The PDK used here is IHP SG13G2 with a modified .lib file: the timing, capacitance and power values were changed, while the .lef, .gds and wire RC files are unchanged. All results below are for the modified .lib, and differ from what the original PDK gives.

<file path="src/rtl/clk_period_meter.sv">
// Measures the period and high time of a slow clock clk_in, counted in clk cycles.
// state | meaning
// IDLE  | measurement disabled, waiting for meas_en
// ARM   | waiting for the tick that starts a period
// MEAS  | counting cycles (and high cycles) until the next tick
// HOLD  | result presented on period/high_time until valid&&ready
module clk_period_meter #(
  parameter int          SYNC_STAGES = 2,
  parameter int          CNT_W       = 32,
  parameter int unsigned TIMEOUT     = 200_000_000
) (
  input  logic             clk,
  input  logic             rst_n,
  input  logic             clk_in,
  input  logic             meas_en,
  input  logic             ready,
  output logic             tick,
  output logic [CNT_W-1:0] period,
  output logic [CNT_W-1:0] high_time,
  output logic             valid,
  output logic             timeout
);

  localparam logic [1:0] S_IDLE = 2'd0;
  localparam logic [1:0] S_ARM  = 2'd1;
  localparam logic [1:0] S_MEAS = 2'd2;
  localparam logic [1:0] S_HOLD = 2'd3;

  localparam logic [CNT_W-1:0] CNT_ONE = CNT_W'(1);
  localparam logic [CNT_W-1:0] CNT_MAX = '1;

  logic [SYNC_STAGES-1:0] sync_q, sync_d;
  logic [SYNC_STAGES-1:0] fill_q, fill_d;
  logic                   seen_low_q, seen_low_d;
  logic                   lvl_q, lvl_d;
  logic                   tick_q, tick_d;
  logic [1:0]             state_q, state_d;
  logic [CNT_W-1:0]       cnt_q, cnt_d;
  logic [CNT_W-1:0]       hcnt_q, hcnt_d;
  logic [CNT_W-1:0]       period_q, period_d;
  logic [CNT_W-1:0]       high_q, high_d;
  logic                   valid_q, valid_d;
  logic                   timeout_q, timeout_d;
  logic                   en_q, en_d;
  logic                   sync_lvl;
  logic                   sync_real;
  logic                   timeout_hit;

  // fill_q marks when the synchronizer output carries a real sample rather than
  // its reset zero; a tick needs a real low first, so a clk_in already high at
  // reset release never produces one.
  always_comb begin
    sync_d     = {sync_q[SYNC_STAGES-2:0], clk_in};
    fill_d     = {fill_q[SYNC_STAGES-2:0], 1'b1};
    sync_lvl   = sync_q[SYNC_STAGES-1];
    sync_real  = fill_q[SYNC_STAGES-1];
    seen_low_d = seen_low_q | (sync_real & ~sync_lvl);
    lvl_d      = sync_lvl;
    tick_d     = sync_lvl & ~lvl_q & seen_low_q;
  end

  assign timeout_hit = (64'(cnt_q) == 64'(TIMEOUT));

  always_comb begin
    state_d   = state_q;
    cnt_d     = cnt_q;
    hcnt_d    = hcnt_q;
    period_d  = period_q;
    high_d    = high_q;
    valid_d   = valid_q;
    timeout_d = timeout_q;
    en_d      = meas_en;

    if (meas_en && !en_q) timeout_d = 1'b0;

    if (!meas_en) begin
      state_d = S_IDLE;
      valid_d = 1'b0;
      cnt_d   = '0;
      hcnt_d  = '0;
    end else begin
      case (state_q)
        S_IDLE: state_d = S_ARM;
        S_ARM: begin
          if (tick_q) begin
            state_d = S_MEAS;
            cnt_d   = CNT_ONE;
            hcnt_d  = lvl_q ? CNT_ONE : '0;
          end
        end
        S_MEAS: begin
          // a tick on the timeout cycle still completes the measurement
          if (tick_q) begin
            period_d = cnt_q;
            high_d   = hcnt_q;
            valid_d  = 1'b1;
            state_d  = S_HOLD;
          end else if (timeout_hit) begin
            timeout_d = 1'b1;
            cnt_d     = '0;
            hcnt_d    = '0;
            state_d   = S_ARM;
          end else begin
            cnt_d = (cnt_q == CNT_MAX) ? cnt_q : cnt_q + CNT_ONE;
            if (lvl_q && (hcnt_q != CNT_MAX)) hcnt_d = hcnt_q + CNT_ONE;
          end
        end
        S_HOLD: begin
          if (ready) begin
            valid_d = 1'b0;
            state_d = S_ARM;
          end
        end
        default: state_d = S_IDLE;
      endcase
    end
  end

  always_ff @(posedge clk or negedge rst_n) begin
    if (!rst_n) begin
      sync_q     <= '0;
      fill_q     <= '0;
      seen_low_q <= 1'b0;
      lvl_q      <= 1'b0;
      tick_q     <= 1'b0;
      state_q    <= S_IDLE;
      cnt_q      <= '0;
      hcnt_q     <= '0;
      period_q   <= '0;
      high_q     <= '0;
      valid_q    <= 1'b0;
      timeout_q  <= 1'b0;
      en_q       <= 1'b0;
    end else begin
      sync_q     <= sync_d;
      fill_q     <= fill_d;
      seen_low_q <= seen_low_d;
      lvl_q      <= lvl_d;
      tick_q     <= tick_d;
      state_q    <= state_d;
      cnt_q      <= cnt_d;
      hcnt_q     <= hcnt_d;
      period_q   <= period_d;
      high_q     <= high_d;
      valid_q    <= valid_d;
      timeout_q  <= timeout_d;
      en_q       <= en_d;
    end
  end

  assign tick      = tick_q;
  assign period    = period_q;
  assign high_time = high_q;
  assign valid     = valid_q;
  assign timeout   = timeout_q;

endmodule

</file>
<file path="config.mk">
export PLATFORM = ihp-sg13g2
export DESIGN_NAME = clk_period_meter
export DESIGN_NICKNAME = d
export VERILOG_FILES = /design/src/rtl/clk_period_meter.sv
export SDC_FILE = /design/constraint.sdc
export NUM_CORES = 1
export LEC_CHECK = 0
export BUFFER_PORTS_ARGS = -buffer_cell sg13g2_buf_2
export CAP_MARGIN = 10
export CORE_ASPECT_RATIO = 1.2
export CORE_MARGIN = 17
export CORE_UTILIZATION = 25
export DETAILED_ROUTE_END_ITERATION = 16
export HOLD_SLACK_MARGIN = 0.15
export LIB_FILES = /design/modified/sg13g2_stdcell_typ_1p20V_25C.lib
export PLACE_DENSITY = 0.52
export REMOVE_ABC_BUFFERS = 1
export SYNTH_ARGS = -nofsm -noshare
export SYNTH_HDL_FRONTEND = slang
export SYNTH_SLANG_ARGS = --single-unit
</file>
<file path="constraint.sdc">
create_clock -name clk -period 1.7 [get_ports clk]
set_input_delay 0 -clock clk [delete_from_list [all_inputs] [get_ports clk]]
set_output_delay 0 -clock clk [all_outputs]
set_load 0.01 [all_outputs]
</file>
<file path="ihp-sg13g2_excerpts/config.mk">
# From ihp-sg13g2/config.mk (excerpt)
# A value set with ?= is a default, which the design's own settings replace.
export DONT_USE_CELLS += \
sg13g2_lgcp_1 \
sg13g2_sighold \
sg13g2_slgcp_1 \
sg13g2_dfrbp_2
export MIN_ROUTING_LAYER    ?= Metal2
export MAX_ROUTING_LAYER    ?= Metal5
</file>
<file path="ihp-sg13g2_excerpts/tech.lef">
# From ihp-sg13g2/lef/sg13g2_tech.lef (excerpt)
LAYER Metal1
  TYPE ROUTING ;
  DIRECTION HORIZONTAL ;
  PITCH 0.42 ;
  WIDTH 0.16 ;
END Metal1
LAYER Metal2
  TYPE ROUTING ;
  DIRECTION VERTICAL ;
  PITCH 0.48 ;
  WIDTH 0.20 ;
END Metal2
LAYER Metal3
  TYPE ROUTING ;
  DIRECTION HORIZONTAL ;
  PITCH 0.42 ;
  WIDTH 0.20 ;
END Metal3
LAYER Metal4
  TYPE ROUTING ;
  DIRECTION VERTICAL ;
  PITCH 0.48 ;
  WIDTH 0.20 ;
END Metal4
LAYER Metal5
  TYPE ROUTING ;
  DIRECTION HORIZONTAL ;
  PITCH 0.42 ;
  WIDTH 0.20 ;
END Metal5
# From ihp-sg13g2/lef/sg13g2_stdcell.lef (excerpt)
SITE CoreSite
  CLASS CORE ;
  SIZE 0.48 BY 3.78 ;
END CoreSite
</file>
<file path="ihp-sg13g2_excerpts/setRC.tcl">
# From ihp-sg13g2/setRC.tcl (excerpt)
# kohm/um and pF/um, for estimates until the routed wires are extracted.
set_layer_rc -layer Metal2 -resistance 2.53519E-03 -capacitance 1.69121E-04
set_layer_rc -layer Metal3 -resistance 1.54329E-03 -capacitance 1.82832E-04
set_layer_rc -layer Metal4 -resistance 6.31424E-04 -capacitance 1.66454E-04
set_layer_rc -layer Metal5 -resistance 6.84051E-04 -capacitance 8.57431E-05
set_wire_rc -signal -resistance 2.07259E-03 -capacitance 1.73072E-04
set_wire_rc -clock -resistance 2.48603E-03 -capacitance 1.44812E-04
</file>
<file path="ihp-sg13g2_excerpts/modified/cells.lib">
/* modified .lib: these are not the original PDK's values */
/* Excerpt of the modified library that the flow read. It holds, for a selection of cell families,
   the type with the most total area after synthesis of the first run. It also covers part of the
   worst setup path after layout of the first run. Some of that path's arcs have their delay table,
   with only the index points near the path's slews and loads. Where several tables fit an arc's
   edges, the slowest sets its delay; tables that set no delay on this path are left out. The other
   tables are samples, cut to their first index points. Other cells, attributes and tables are
   omitted. */
/* /design/modified/sg13g2_stdcell_typ_1p20V_25C.lib (modified) */
library (sg13g2_stdcell_typ_1p20V_25C) {
  delay_model : table_lookup;
  capacitive_load_unit (1,pf);
  leakage_power_unit : "1pW";
  time_unit : "1ns";
  voltage_unit : "1V";
  nom_voltage : 1.2;
  power_lut_template (POWER_7x7ds1) {
    variable_1 : input_transition_time;
    variable_2 : total_output_net_capacitance;
  }
  lu_table_template (TIMING_DELAY_7x7ds1) {
    variable_1 : input_net_transition;
    variable_2 : total_output_net_capacitance;
  }
  power_lut_template (passive_POWER_7x1ds1) {
    variable_1 : input_transition_time;
  }
  cell (sg13g2_a21o_1) {
    area : 12.7008;
    pin (X) {
      direction : "output";
      function : "((A1*A2)+B1)";
      timing () {
        related_pin : "A2";
        timing_sense : positive_unate;
        timing_type : combinational;
        when : "!B1";
        cell_rise (TIMING_DELAY_7x7ds1) {
          index_1 ("0.0186, 0.0966, 0.174");
          index_2 ("0.001, 0.0234, 0.039");
          values ( \
            "0.0923131, 0.169253, 0.217109", \
            "0.128523, 0.205925, 0.253778", \
            "0.154966, 0.233562, 0.281495" \
          );
        }
      }
    }
    pin (A1) {
      direction : "input";
      capacitance : 0.00252735;
    }
    pin (A2) {
      direction : "input";
      capacitance : 0.00261083;
    }
    pin (B1) {
      direction : "input";
      capacitance : 0.00244742;
    }
  }
  cell (sg13g2_a21oi_1) {
    area : 9.072;
    cell_leakage_power : 180.874;
    pin (Y) {
      direction : "output";
      function : "!((A1*A2)+B1)";
    }
    pin (A1) {
      direction : "input";
      capacitance : 0.00280295;
    }
    pin (A2) {
      direction : "input";
      capacitance : 0.00283603;
    }
    pin (B1) {
      direction : "input";
      capacitance : 0.00267681;
    }
  }
  cell (sg13g2_and4_1) {
    area : 14.5152;
    cell_leakage_power : 247.612;
    pin (X) {
      direction : "output";
      function : "(A*B*C*D)";
      timing () {
        related_pin : "A";
        timing_sense : positive_unate;
        timing_type : combinational;
        cell_rise (TIMING_DELAY_7x7ds1) {
          index_1 ("0.0186, 0.0966");
          index_2 ("0.001, 0.0234, 0.039");
          values ( \
            "0.108094, 0.186817, 0.230107", \
            "0.136667, 0.216042, 0.259255" \
          );
        }
      }
    }
    pin (A) {
      direction : "input";
      capacitance : 0.00227498;
    }
    pin (B) {
      direction : "input";
      capacitance : 0.00239596;
    }
    pin (C) {
      direction : "input";
      capacitance : 0.00239154;
    }
    pin (D) {
      direction : "input";
      capacitance : 0.00239918;
    }
  }
  cell (sg13g2_buf_1) {
    area : 7.2576;
    pin (X) {
      direction : "output";
      function : "A";
      timing () {
        related_pin : "A";
        timing_sense : positive_unate;
        timing_type : combinational;
        cell_fall (TIMING_DELAY_7x7ds1) {
          index_1 ("0.0966, 0.174, 0.3294");
          index_2 ("0.0234, 0.039");
          values ( \
            "0.16772, 0.20896", \
            "0.192888, 0.234256", \
            "0.229615, 0.270871" \
          );
        }
      }
    }
    pin (A) {
      direction : "input";
      capacitance : 0.00312348;
    }
  }
  cell (sg13g2_buf_2) {
    area : 9.072;
    cell_leakage_power : 186.991;
    pin (X) {
      direction : "output";
      function : "A";
    }
    pin (A) {
      direction : "input";
      capacitance : 0.00361458;
    }
  }
  cell (sg13g2_dfrbpq_1) {
    area : 48.9888;
    cell_leakage_power : 719.828;
    pin (Q) {
      direction : "output";
      function : "IQ";
      timing () {
        related_pin : "CLK";
        timing_sense : non_unate;
        timing_type : rising_edge;
        cell_rise (TIMING_DELAY_7x7ds1) {
          index_1 ("0.0186, 0.0966");
          index_2 ("0.0234, 0.039, 0.0648");
          values ( \
            "0.188323, 0.225141, 0.286231", \
            "0.220747, 0.257664, 0.318449" \
          );
        }
      }
    }
    pin (CLK) {
      direction : "input";
      capacitance : 0.00301895;
      internal_power () {
        rise_power (passive_POWER_7x1ds1) {
          index_1 ("0.0186, 0.0966, 0.174");
          values ( \
            "0.00961072, 0.00927463, 0.0092976" \
          );
        }
      }
    }
    pin (D) {
      direction : "input";
      capacitance : 0.00154739;
    }
    pin (RESET_B) {
      direction : "input";
      capacitance : 0.00554446;
    }
    ff (IQ,IQN) {
      clear : "RESET_B'";
      clocked_on : "CLK";
      next_state : "D";
    }
  }
  cell (sg13g2_inv_1) {
    area : 5.4432;
    cell_leakage_power : 76.2339;
    pin (Y) {
      direction : "output";
      function : "!(A)";
      timing () {
        related_pin : "A";
        timing_sense : negative_unate;
        timing_type : combinational;
        cell_rise (TIMING_DELAY_7x7ds1) {
          index_1 ("0.0186, 0.0966, 0.174");
          index_2 ("0.001, 0.0234");
          values ( \
            "0.0160405, 0.0662196", \
            "0.0310701, 0.0993556", \
            "0.0385783, 0.125603" \
          );
        }
      }
    }
    pin (A) {
      direction : "input";
      capacitance : 0.00295347;
    }
  }
  cell (sg13g2_mux2_1) {
    area : 18.144;
    cell_leakage_power : 199.535;
    pin (X) {
      direction : "output";
      function : "(!S*A0)+(S*A1)";
      timing () {
        related_pin : "A0";
        timing_sense : positive_unate;
        timing_type : combinational;
        cell_rise (TIMING_DELAY_7x7ds1) {
          index_1 ("0.0186, 0.0966, 0.174");
          index_2 ("0.001, 0.0234, 0.039");
          values ( \
            "0.102647, 0.1944, 0.252074", \
            "0.148788, 0.240974, 0.298773", \
            "0.180187, 0.273533, 0.331518" \
          );
        }
      }
      internal_power () {
        related_pin : "S";
        rise_power (POWER_7x7ds1) {
          index_1 ("0.0186, 0.0966, 0.174");
          index_2 ("0.001, 0.0234");
          values ( \
            "0.00998445, 0.0104031", \
            "0.00988397, 0.0102814", \
            "0.00984965, 0.0101692" \
          );
        }
      }
    }
    pin (A0) {
      direction : "input";
      capacitance : 0.00339227;
    }
    pin (A1) {
      direction : "input";
      capacitance : 0.00351922;
    }
    pin (S) {
      direction : "input";
      capacitance : 0.00616138;
    }
  }
  cell (sg13g2_nand4_1) {
    area : 10.8864;
    cell_leakage_power : 76.9203;
    pin (Y) {
      direction : "output";
      function : "!(A*B*C*D)";
      timing () {
        related_pin : "C";
        timing_sense : negative_unate;
        timing_type : combinational;
        cell_fall (TIMING_DELAY_7x7ds1) {
          index_1 ("0.0966, 0.174, 0.3294");
          index_2 ("0.001, 0.0234, 0.039");
          values ( \
            "0.109034, 0.298586, 0.426427", \
            "0.127674, 0.325697, 0.45426", \
            "0.155206, 0.374391, 0.507058" \
          );
        }
      }
      internal_power () {
        related_pin : "D";
        rise_power (POWER_7x7ds1) {
          index_1 ("0.0186, 0.0966, 0.174");
          index_2 ("0.001, 0.0234, 0.039");
          values ( \
            "0.00274262, 0.00269856, 0.00269542", \
            "0.00250502, 0.0026008, 0.00254088", \
            "0.00253161, 0.0025354, 0.00256514" \
          );
        }
      }
    }
    pin (A) {
      direction : "input";
      capacitance : 0.00272748;
    }
    pin (B) {
      direction : "input";
      capacitance : 0.00285982;
    }
    pin (C) {
      direction : "input";
      capacitance : 0.00287762;
    }
    pin (D) {
      direction : "input";
      capacitance : 0.00284937;
    }
  }
  cell (sg13g2_nor2_1) {
    area : 7.2576;
    cell_leakage_power : 126.873;
    pin (Y) {
      direction : "output";
      function : "!(A+B)";
    }
    pin (A) {
      direction : "input";
      capacitance : 0.00346638;
    }
    pin (B) {
      direction : "input";
      capacitance : 0.00332773;
    }
  }
  cell (sg13g2_nor4_2) {
    area : 21.7728;
    pin (Y) {
      direction : "output";
      function : "!(A+B+C+D)";
      timing () {
        related_pin : "D";
        timing_sense : negative_unate;
        timing_type : combinational;
        cell_rise (TIMING_DELAY_7x7ds1) {
          index_1 ("0.174, 0.3294");
          index_2 ("0.001, 0.0468");
          values ( \
            "0.0803957, 0.302484", \
            "0.0996449, 0.3468" \
          );
        }
      }
    }
    pin (A) {
      direction : "input";
      capacitance : 0.00656512;
    }
    pin (B) {
      direction : "input";
      capacitance : 0.00651756;
    }
    pin (C) {
      direction : "input";
      capacitance : 0.00646615;
    }
    pin (D) {
      direction : "input";
      capacitance : 0.00630873;
    }
  }
  cell (sg13g2_o21ai_1) {
    area : 9.072;
    cell_leakage_power : 101.312;
    pin (Y) {
      direction : "output";
      function : "!((A1+A2)*B1)";
      timing () {
        related_pin : "A1";
        timing_sense : negative_unate;
        timing_type : combinational;
        cell_rise (TIMING_DELAY_7x7ds1) {
          index_1 ("0.0186, 0.0966");
          index_2 ("0.001, 0.0234");
          values ( \
            "0.0621626, 0.207973", \
            "0.0886739, 0.23811" \
          );
        }
      }
    }
    pin (A1) {
      direction : "input";
      capacitance : 0.0034727;
    }
    pin (A2) {
      direction : "input";
      capacitance : 0.00344082;
    }
    pin (B1) {
      direction : "input";
      capacitance : 0.00330592;
    }
  }
  cell (sg13g2_or2_1) {
    area : 9.072;
    cell_leakage_power : 157.406;
    pin (X) {
      direction : "output";
      function : "(A+B)";
      timing () {
        related_pin : "A";
        timing_sense : positive_unate;
        timing_type : combinational;
        cell_rise (TIMING_DELAY_7x7ds1) {
          index_1 ("0.0186, 0.0966");
          index_2 ("0.001, 0.0234");
          values ( \
            "0.0479117, 0.10399", \
            "0.0795008, 0.136024" \
          );
        }
      }
    }
    pin (A) {
      direction : "input";
      capacitance : 0.00259219;
    }
    pin (B) {
      direction : "input";
      capacitance : 0.00241198;
    }
  }
  cell (sg13g2_tiehi) {
    area : 7.2576;
    cell_leakage_power : 98.7124;
    pin (L_HI) {
      direction : "output";
      function : "1";
    }
  }
  cell (sg13g2_xor2_1) {
    area : 14.5152;
    cell_leakage_power : 210.691;
    pin (X) {
      direction : "output";
      function : "(A^B)";
      timing () {
        related_pin : "A";
        timing_sense : non_unate;
        timing_type : combinational;
        cell_rise (TIMING_DELAY_7x7ds1) {
          index_1 ("0.0186, 0.0966, 0.174");
          index_2 ("0.001, 0.0234, 0.039");
          values ( \
            "0.0416956, 0.135374, 0.199533", \
            "0.0620111, 0.158875, 0.223243", \
            "0.0744435, 0.178657, 0.243565" \
          );
        }
      }
    }
    pin (A) {
      direction : "input";
      capacitance : 0.00718159;
    }
    pin (B) {
      direction : "input";
      capacitance : 0.00641951;
    }
  }
}
</file>
# results with the modified .lib
=== Word-level counts from Yosys, hierarchy flattened ===
Cells that the tools add are included.

* Register bits: 140
* Input bits: 5
* Output and inout bits: 67
* Word-level logic and storage cells: 73

* Add/sub/neg operators: 2
* Equal/unequal tests: 15
* Mux-type cells: 28
* Bitwise gates (word level): 6
* Reductions and logical operators: 9

{| class="wikitable"
|+ Operators by type and width
! operator !! number
|-
| 2-to-1 mux 32 bit || 10
|-
| one-hot mux 32 bit (2 select lines) || 2
|-
| adder 32 x 1 -> 32 bit, second input constant || 2
|-
| equality test 32 x 28 -> 1 bit, second input constant || 1
|-
| equality test 32 bit, second input constant || 1
|-
| inequality test 32 bit, second input constant || 1
|-
| inequality test 3 bit, second input constant || 4
|-
| inequality test 4 bit, second input constant || 3
|-
| 2-to-1 mux 2 bit || 5
|-
| 2-to-1 mux 1 bit || 9
|-
| AND reduction 3 bit || 3
|-
| one-hot mux 2 bit (4 select lines) || 1
|-
| AND reduction 4 bit || 2
|-
| inequality test 3 x 1 -> 1 bit, second input constant || 2
|-
| equality test 2 bit, second input constant || 2
|-
| bitwise AND 1 bit || 3
|-
| equality test 2 x 1 -> 1 bit, second input constant || 1
|-
| logical AND 1 bit || 2
|-
| logical NOT 2 bit || 1
|-
| inverter 1 bit || 2
|-
| one-hot mux 1 bit (2 select lines) || 1
|-
| logical NOT 1 bit || 1
|-
| bitwise OR 1 bit || 1
|}

=== Longest topological paths before layout ===
Gate-level depths: netlist of the first run.

* Depth after elaboration: 7
* Depth in mapped cells: 10

=== Least setup slack after synthesis of the first run ===
OpenSTA, ideal clock, no wires.

* Kind: flip-flop to flip-flop
* Start point: reg cnt_q[0]
* End point: reg cnt_q[28]
* Library setup time: 0.103 ns
* Arrival: 1.261 ns
* Required time: 1.597 ns
* Path slack: 0.336 ns
* Cell stages (with the launch flop): 10
* Buffers on the path: 3
* Cells stage by stage: dfrbpq_1 > buf_8 > nand3_1 > buf_4 > nor4_2 > nand3_1 > buf_4 > nor3_2 > nand2b_2 > mux2_1

* Longest elaborated chain between the ends: 6
* Elaborated cells on any way between the ends: 10
* Classes of those cells: add/sub (1); eq/ne (3); mux (5); reduce/logical (1)

{| class="wikitable"
|+ Ends and longest elaborated chain
! element !! line !! RTL
|-
| from (decl) || 38 || <nowiki>logic [CNT_W-1:0] cnt_q, cnt_d;</nowiki>
|-
| from (signal assigned) || 141 || <nowiki>cnt_q <= cnt_d;</nowiki>
|-
| adder 32 x 1 -> 32 bit || 104 || <nowiki>cnt_d = (cnt_q == CNT_MAX) ? cnt_q : cnt_q + CNT_ONE;</nowiki>
|-
| 2-to-1 mux 32 bit || 104 ||
|-
| 2-to-1 mux 32 bit || 98 || <nowiki>end else if (timeout_hit) begin</nowiki>
|-
| 2-to-1 mux 32 bit || 93 || <nowiki>if (tick_q) begin</nowiki>
|-
| one-hot mux 32 bit (2 select lines) || 82 || <nowiki>case (state_q)</nowiki>
|-
| 2-to-1 mux 32 bit || 76 || <nowiki>if (!meas_en) begin</nowiki>
|}

Parallel ways exist; a longest one is shown, timed or not. The select of a mux whose other input is x is not followed.
A chain may end at the register's enable or synchronous reset.

=== Final worst setup path of the first run ===
* Start point: reg hcnt_q[7]
* End point: reg hcnt_q[13]

* Longest elaborated chain between the ends: 6
* Elaborated cells on any way between the ends: 10
* Classes of those cells: add/sub (1); eq/ne (2); mux (5); reduce/logical (2)

{| class="wikitable"
|+ Ends and longest elaborated chain
! element !! line !! RTL
|-
| from (decl) || 39 || <nowiki>logic [CNT_W-1:0] hcnt_q, hcnt_d;</nowiki>
|-
| from (signal assigned) || 142 || <nowiki>hcnt_q <= hcnt_d;</nowiki>
|-
| adder 32 x 1 -> 32 bit || 105 || <nowiki>if (lvl_q && (hcnt_q != CNT_MAX)) hcnt_d = hcnt_q + CNT_ONE;</nowiki>
|-
| 2-to-1 mux 32 bit || 105 ||
|-
| 2-to-1 mux 32 bit || 98 ||
|-
| 2-to-1 mux 32 bit || 93 ||
|-
| one-hot mux 32 bit (2 select lines) || 82 ||
|-
| 2-to-1 mux 32 bit || 76 ||
|}

Parallel ways exist; a longest one is shown, timed or not. The select of a mux whose other input is x is not followed.

=== Cells and area after synthesis of the first run, for the excerpt's cell types ===
{| class="wikitable"
|+ Cells by type
! library cell !! number !! area (µm²)
|-
| dfrbpq_1 || 140 || 6858.4
|-
| mux2_1 || 68 || 1233.8
|-
| nand4_1 || 41 || 446.3
|-
| nor2_1 || 53 || 384.7
|-
| a21oi_1 || 40 || 362.9
|-
| o21ai_1 || 25 || 226.8
|-
| xor2_1 || 13 || 188.7
|-
| buf_2 || 19 || 172.4
|-
| inv_1 || 28 || 152.4
|-
| and4_1 || 9 || 130.6
|-
| a21o_1 || 10 || 127.0
|-
| buf_1 || 12 || 87.1
|-
| nor4_2 || 3 || 65.3
|-
| or2_1 || 4 || 36.3
|-
| tiehi || 1 || 7.3
|-
| types not in the excerpt (18) || 164 || 1643.4
|-
| all cells || 630 || 12123.3
|}

=== Cell delays on the worst setup path of the routed design of the first run ===
With extracted wires. A load is pins plus wire; the timer also models wire resistance, so a delay can differ from the table's value at that load.

* Kind: flip-flop to flip-flop
* Launch clock arrival: 0.5072 ns

{| class="wikitable"
|+ Arcs
! library cell !! timing arc !! transitions !! input wire delay (ns) !! input slew (ns) !! load capacitance (pF) !! arc delay (ns)
|-
| dfrbpq_1 || CLK->Q || rise->rise || 0.0000 || 0.0327 || 0.0335 || 0.2177
|-
| nand4_1 || C->Y || rise->fall || 0.0006 || 0.1201 || 0.0191 || 0.2694
|-
| nor4_2 || D->Y || fall->rise || 0.0004 || 0.2471 || 0.0311 || 0.2429
|-
| a21oi_2 || A2->Y || rise->fall || 0.0008 || 0.2508 || 0.0344 || 0.2148
|-
| buf_1 || A->X || fall->fall || 0.0008 || 0.1550 || 0.0344 || 0.2155
|-
| nand4_1 || C->Y || fall->rise || 0.0003 || 0.1333 || 0.0078 || 0.1033
|-
| a21o_1 || A2->X || rise->rise || 0.0000 || 0.0750 || 0.0031 || 0.1256
|-
| a21o_1 || A2->X || rise->rise || 0.0000 || 0.0350 || 0.0030 || 0.1068
|}

* Arrival: 2.0060 ns
* Required time: 2.1097 ns
* Path slack: 0.1038 ns

# results with the modified .lib
==> results of run 1 <==
[timing repair]
action,4_1_cts,5_1_grt
resized for setup,0,4
hold buffers,7,0
setup buffers,0,6
endpoints found under the setup margin,0,30
hold endpoints to repair,88,0
[cells in the mapped netlist (3+ instances only)]
cell type and n:
a21o_1 10, a21oi_1 40, a22oi_1 13, and2_1 14, and3_1 8, and4_1 9, buf_1 12, buf_2 19
buf_4 6, dfrbpq_1 140, inv_1 28, mux2_1 68, nand2_1 31, nand2b_1 4, nand3_1 39, nand3b_1 3
nand4_1 41, nor2_1 53, nor2b_1 3, nor3_1 12, nor4_1 17, nor4_2 3, o21ai_1 25, or2_1 4
xnor2_1 5, xor2_1 13
[cell families (layout without fill, tap and decap cells)]
| family | count (synthesis) | after routing |
|---|---|---|
| other | 1 | 1 |
| multiplexers | 68 | 68 |
| flip-flops | 140 | 140 |
| AND/OR/NAND/NOR | 248 | 248 |
| buffers and inverters | 66 | 269 |
| AO/OA/AOI/OAI | 89 | 89 |
| XOR/XNOR | 18 | 18 |
[power breakdown]
group,total [W],switching (W),internal [W]
Sequential,0.00390,0.0000137,0.00389
Clock,0.00575,0.00141,0.00434
Combinational,0.000230,0.000140,0.0000897
[worst min path at each step]
stage	startpoint	end	slack (ns)
after floorplan	meas_en	en_q	0.03
after global placement	clk_in	sync_q[0]	0.1
after detailed placement	clk_in	sync_q[0]	0.1
after CTS	fill_q[0]	fill_q[1]	0.16
after global routing	fill_q[0]	fill_q[1]	0.17
final	fill_q[0]	fill_q[1]	0.16
[per-stage QoR]
step / power, W / setup TNS, ns
floorplan: 0.00401 / -28.98
global placement: 0.00416 / 0
detailed placement: 0.00416 / 0
CTS: 0.00995 / 0
global route: 0.0101 / -0.00855
finish: 0.00989 / 0
[final cells by class]
class                   instances  area (um^2)  area share (%)
multi-input cells             423         4750            31.8
inverters                      28          152            1.02
repair buffers                180         1590            10.6
flip-flops and latches        140         6860            45.9
tie cells                       1         7.26          0.0486
clock buffers                  61         1590            10.6
[routing by layer]
layer	routed length [um]	GRT usage (%)
Metal3	11100	8.41
Metal2	13500	12.6
Metal4	157	0
Metal5	10	0
[state kept, by name, indices dropped and copies added (netlist names), 2 cells and up]
| signal | count |
|---|---|
| hcnt_q | 32 |
| high_time | 32 |
| cnt_q | 32 |
| fill_q | 2 |
| period | 32 |
| sync_q | 2 |
| state_q | 2 |
[critical path, delay by kind of cell (launching register included)]
family	cells	cell delay, ns
simple gates	3	0.61
buf+inv	1	0.22
flops	1	0.22
compound gates	3	0.45
==> results_dict.tcl, run 1 <==
set metrics [dict create \
    status "complete, but fails checks" \
    violations "max-fanout violations" \
    drive_gt1_share_pct 18.2 \
    final_cell_mix "dfrbpq_1, buf_1, buf_2" \
    arrival_ns 2.01 \
    pre_cts_ws_ns 0.0362 \
    peakVddDrop_mv 9.57 \
    placedInstanceArea_um2 13200 \
    finalNonFillerCells 833 \
    h-tree-depth 5 \
    finalHoldViolCount 0 \
    ys_ff_latch 140 \
    cp_slowest_stage_delay_ns 0.27 \
    period_share_pct 93.9 \
    drtAntennaViolNets 0 \
    final.setup_skew_ns 0.00868 \
    nets 828 \
    grt_first_pass_wirelength_um 38900 \
    pin_count 72 \
    rr_startpoint "hcnt_q[7]" \
    gp_congestion 0.465 \
    clk_path_buf_depth 3 \
    coreArea_um2 47800 \
    dpl.cell_count 759 \
    drc 0 \
    r2r_cells 7 \
    maxCapViolCount 0 \
    crit_path_end_kind "flip-flop" \
    yosysUniqueCellTypes 33 \
    rrSetupSlack_ns 0.10 \
    diodes 0 \
    setup_ws_ns 0.104 \
    wire_per_inst_um 29.7 \
    dp_hpwl_um 18300 \
    clockRootBuffer "buf_8" \
    synthTopCellsByArea "dfrbpq_1, mux2_1, nand4_1, nor2_1, a21oi_1" \
    period_minus_slack_ns 1.60 \
    grt_max_degree 17 \
    cts_sinks 140 \
    required_ns 2.11 \
    clk_latency_ns 0.51 \
    worstMarginPinSlew_ns 0.383 \
    layout_commonest_cell "dfrbpq_1" \
    post-route-util_pct 31.3 \
    critical_path.cell_chain "nand4_1 -> nor4_2 -> a21oi_2 -> buf_1 -> nand4_1 -> a21o_1 -> a21o_1" \
    synth_comb_area_leader "simple AND/OR/NAND/NOR gates" \
    dieArea_um2 64700 \
    synth_top_area_share_pct 56.6 \
    start_kind "flip-flop" \
    nWellTaps 0 \
    synthMuxAreaShare_pct 10.2 \
    grt_pass1_vias 5561 \
    synth_area_leader_cell "dfrbpq_1" \
    startpoint "hcnt_q[7]" \
    grt.overflow.total 0 \
    max_freq_mhz 626 \
    drv_fanout 1 \
    synth_warnings 1 \
    setup_viol 0 \
    powerDensity_nw_per_um2 662 \
    viasPerCell 6.31 \
    yosys.area_share.simple_pct 19.5 \
    numCtsBuffers 49 \
    finalHoldWorstSlack_ns 0.163 \
    start_util_pct 25.4 \
    crit_type "reg2reg" \
    cp-endpoint "hcnt_q[13]" \
    crit_fanout 8 \
    syn_avg_cell_area_um2 19.2 \
    track_usage_pct 5.15 \
    slew_violations 0 \
    max_slew_margin_pct 84.7 \
    portBuffers 71 \
    r2r_end "hcnt_q[13]" \
    synth-compound-area-share_pct 7.19 \
    cts_tree "done" \
    synth-xor-area-share_pct 2.16 \
    ys.flop_type "dfrbpq_1" \
    worstHoldPathCells 0 \
    final_cell_area_um2 14900 \
    num_vias 5255 \
    netlist_area_um2 12100 \
    nFillCells 3132 \
    fp.dieH_um 275 \
    netlist_instances 630 \
    drt-pass1-iter-count 4 \
    totalWireLength_um 24700 \
    slowest_stage "nand4_1" \
    drt_iter0_markers 235 \
    hold_class "reg2reg" \
    seq_area_frac_synth_pct 56.6 \
    rows 63 \
    p_leak_nw 3530 \
    syn_to_final_growth_pct 23.3 \
    path_clk_slew_ns 0.03 \
    antenna_found_initial 0 \
    fp.dieW_um 235 \
]
No activity file was read; power rests on OpenSTA's default activity.
==> run 2, diff against run 1 <==
--- a/config.mk
+++ b/config.mk
@@ -10,10 +10,12 @@
 export CORE_ASPECT_RATIO = 1.2
 export CORE_MARGIN = 17
 export CORE_UTILIZATION = 25
+export CTS_CLUSTER_DIAMETER = 80
 export DETAILED_ROUTE_END_ITERATION = 16
 export HOLD_SLACK_MARGIN = 0.15
 export LIB_FILES = /design/modified/sg13g2_stdcell_typ_1p20V_25C.lib
 export PLACE_DENSITY = 0.52
+export RECOVER_POWER = 25
 export REMOVE_ABC_BUFFERS = 1
 export SYNTH_ARGS = -nofsm -noshare
 export SYNTH_HDL_FRONTEND = slang
# results with the modified .lib
==> results_dict.tcl, run 2 (synthesis gave the netlist of run 1 again) <==
set metrics [dict create \
    crit_fanout 8 \
    crit_family "simple AND/OR/NAND/NOR gates" \
    crit_path_end_kind "flip-flop" \
    totalWireLength_um 24800 \
    syn_to_final_growth_pct 23.0 \
    maxCapViolCount 0 \
    status "complete, but fails checks" \
    cts_sinks 140 \
    gp_congestion 0.465 \
    viasPerCell 6.34 \
    slew_violations 0 \
    period_share_pct 94.7 \
    crit_type "reg2reg" \
    cts_tree "done" \
    layout_commonest_cell "dfrbpq_1" \
    worstMarginPinSlew_ns 0.381 \
    final_cell_mix "dfrbpq_1, buf_1, buf_2" \
    nets 828 \
    clk_latency_ns 0.51 \
    drive_gt1_share_pct 17.2 \
    numCtsBuffers 49 \
    wire_per_inst_um 29.7 \
    violations "max-fanout violations" \
    max_freq_mhz 621 \
    arrival_ns 2.02 \
    grt_first_pass_wirelength_um 38900 \
    period_minus_slack_ns 1.61 \
    drc 0 \
    max_slew_margin_pct 84.8 \
    grt_max_degree 17 \
    diodes 0 \
    fp.dieH_um 275 \
    coreArea_um2 47800 \
    dp_hpwl_um 18300 \
    critical_path.cell_chain "nand4_1 -> nor4_2 -> a21oi_2 -> buf_1 -> nand4_1 -> a21o_1 -> a21o_1" \
    final_cell_area_um2 14900 \
    drtAntennaViolNets 0 \
    peakVddDrop_mv 9.57 \
    path_clk_slew_ns 0.03 \
    grt_pass1_vias 5561 \
    powerDensity_nw_per_um2 663 \
    start_kind "flip-flop" \
    pin_count 72 \
    fp.dieW_um 235 \
    antenna_found_initial 0 \
    pre_cts_ws_ns 0.0362 \
    setup_ws_ns 0.0897 \
    grt.overflow.total 0 \
    rows 63 \
    nWellTaps 0 \
    clockRootBuffer "buf_8" \
    clk_path_buf_depth 3 \
    setup_viol 0 \
    portBuffers 71 \
    num_vias 5278 \
    placedInstanceArea_um2 13200 \
    drv_fanout 1 \
    p_leak_nw 3530 \
    track_usage_pct 5.15 \
    post-route-util_pct 31.2 \
    cp_slowest_stage_delay_ns 0.28 \
    start_util_pct 25.4 \
    drt_iter0_markers 231 \
    hold_class "reg2reg" \
    drt-pass1-iter-count 4 \
    finalHoldViolCount 0 \
    finalNonFillerCells 833 \
    finalHoldWorstSlack_ns 0.163 \
    critPathBufInv 1 \
    dieArea_um2 64700 \
    required_ns 2.11 \
    dpl.cell_count 759 \
    h-tree-depth 5 \
    slowest_stage "nand4_1" \
    final.setup_skew_ns 0.00625 \
]
-- run 2: final timing paths --
kind,from,endpoint,slack (ns),cells past startpoint
max in group asynchronous,rst_n,cnt_q[14],0.55,5
worst max register to register,hcnt_q[7],hcnt_q[13],0.09,7
worst max-delay path,hcnt_q[7],hcnt_q[13],0.09,7
worst min-delay path,fill_q[0],fill_q[1],0.16,0
worst min register to register,fill_q[0],fill_q[1],0.16,0
min in group asynchronous,rst_n,cnt_q[29],0.45,3
-- run 2: what timing repair did --
item                                    in CTS  in global routing
endpoints found under the setup margin       0                 30
hold endpoints to repair                    88                  0
setup buffers                                0                  6
hold buffers                                 7                  0
resized for setup                            0                  4
-- run 2: report_power, final --
part | internal [W] | switching (W) | total, W
Sequential | 0.00389 | 0.0000138 | 0.00390
Combinational | 0.0000835 | 0.000139 | 0.000223
Clock | 0.00434 | 0.00141 | 0.00575
-- run 2: final cells by class --
class | count | area (um^2)
Fill cell | 3139 | 32900
Sequential cell | 140 | 6860
Multi-Input combinational cell | 423 | 4750
Clock buffer | 61 | 1590
Timing Repair Buffer | 180 | 1550
Inverter | 28 | 152
Tie cell | 1 | 7.26
-- run 2: metrics by stage --
step,TNS (ns),total power [W]
after global routing,-0.00855,0.0101
final,0,0.00988
after floorplan,-28.98,0.00401
after CTS,0,0.00995
after detailed placement,0,0.00416
after global placement,0,0.00416
-- run 2: metal layers --
| metal | routed length, um | GRT usage (%) |
|---|---|---|
| Metal2 | 13400 | 12.6 |
| Metal3 | 11100 | 8.41 |
| Metal4 | 310 | 0 |
| Metal5 | 12 | 0 |
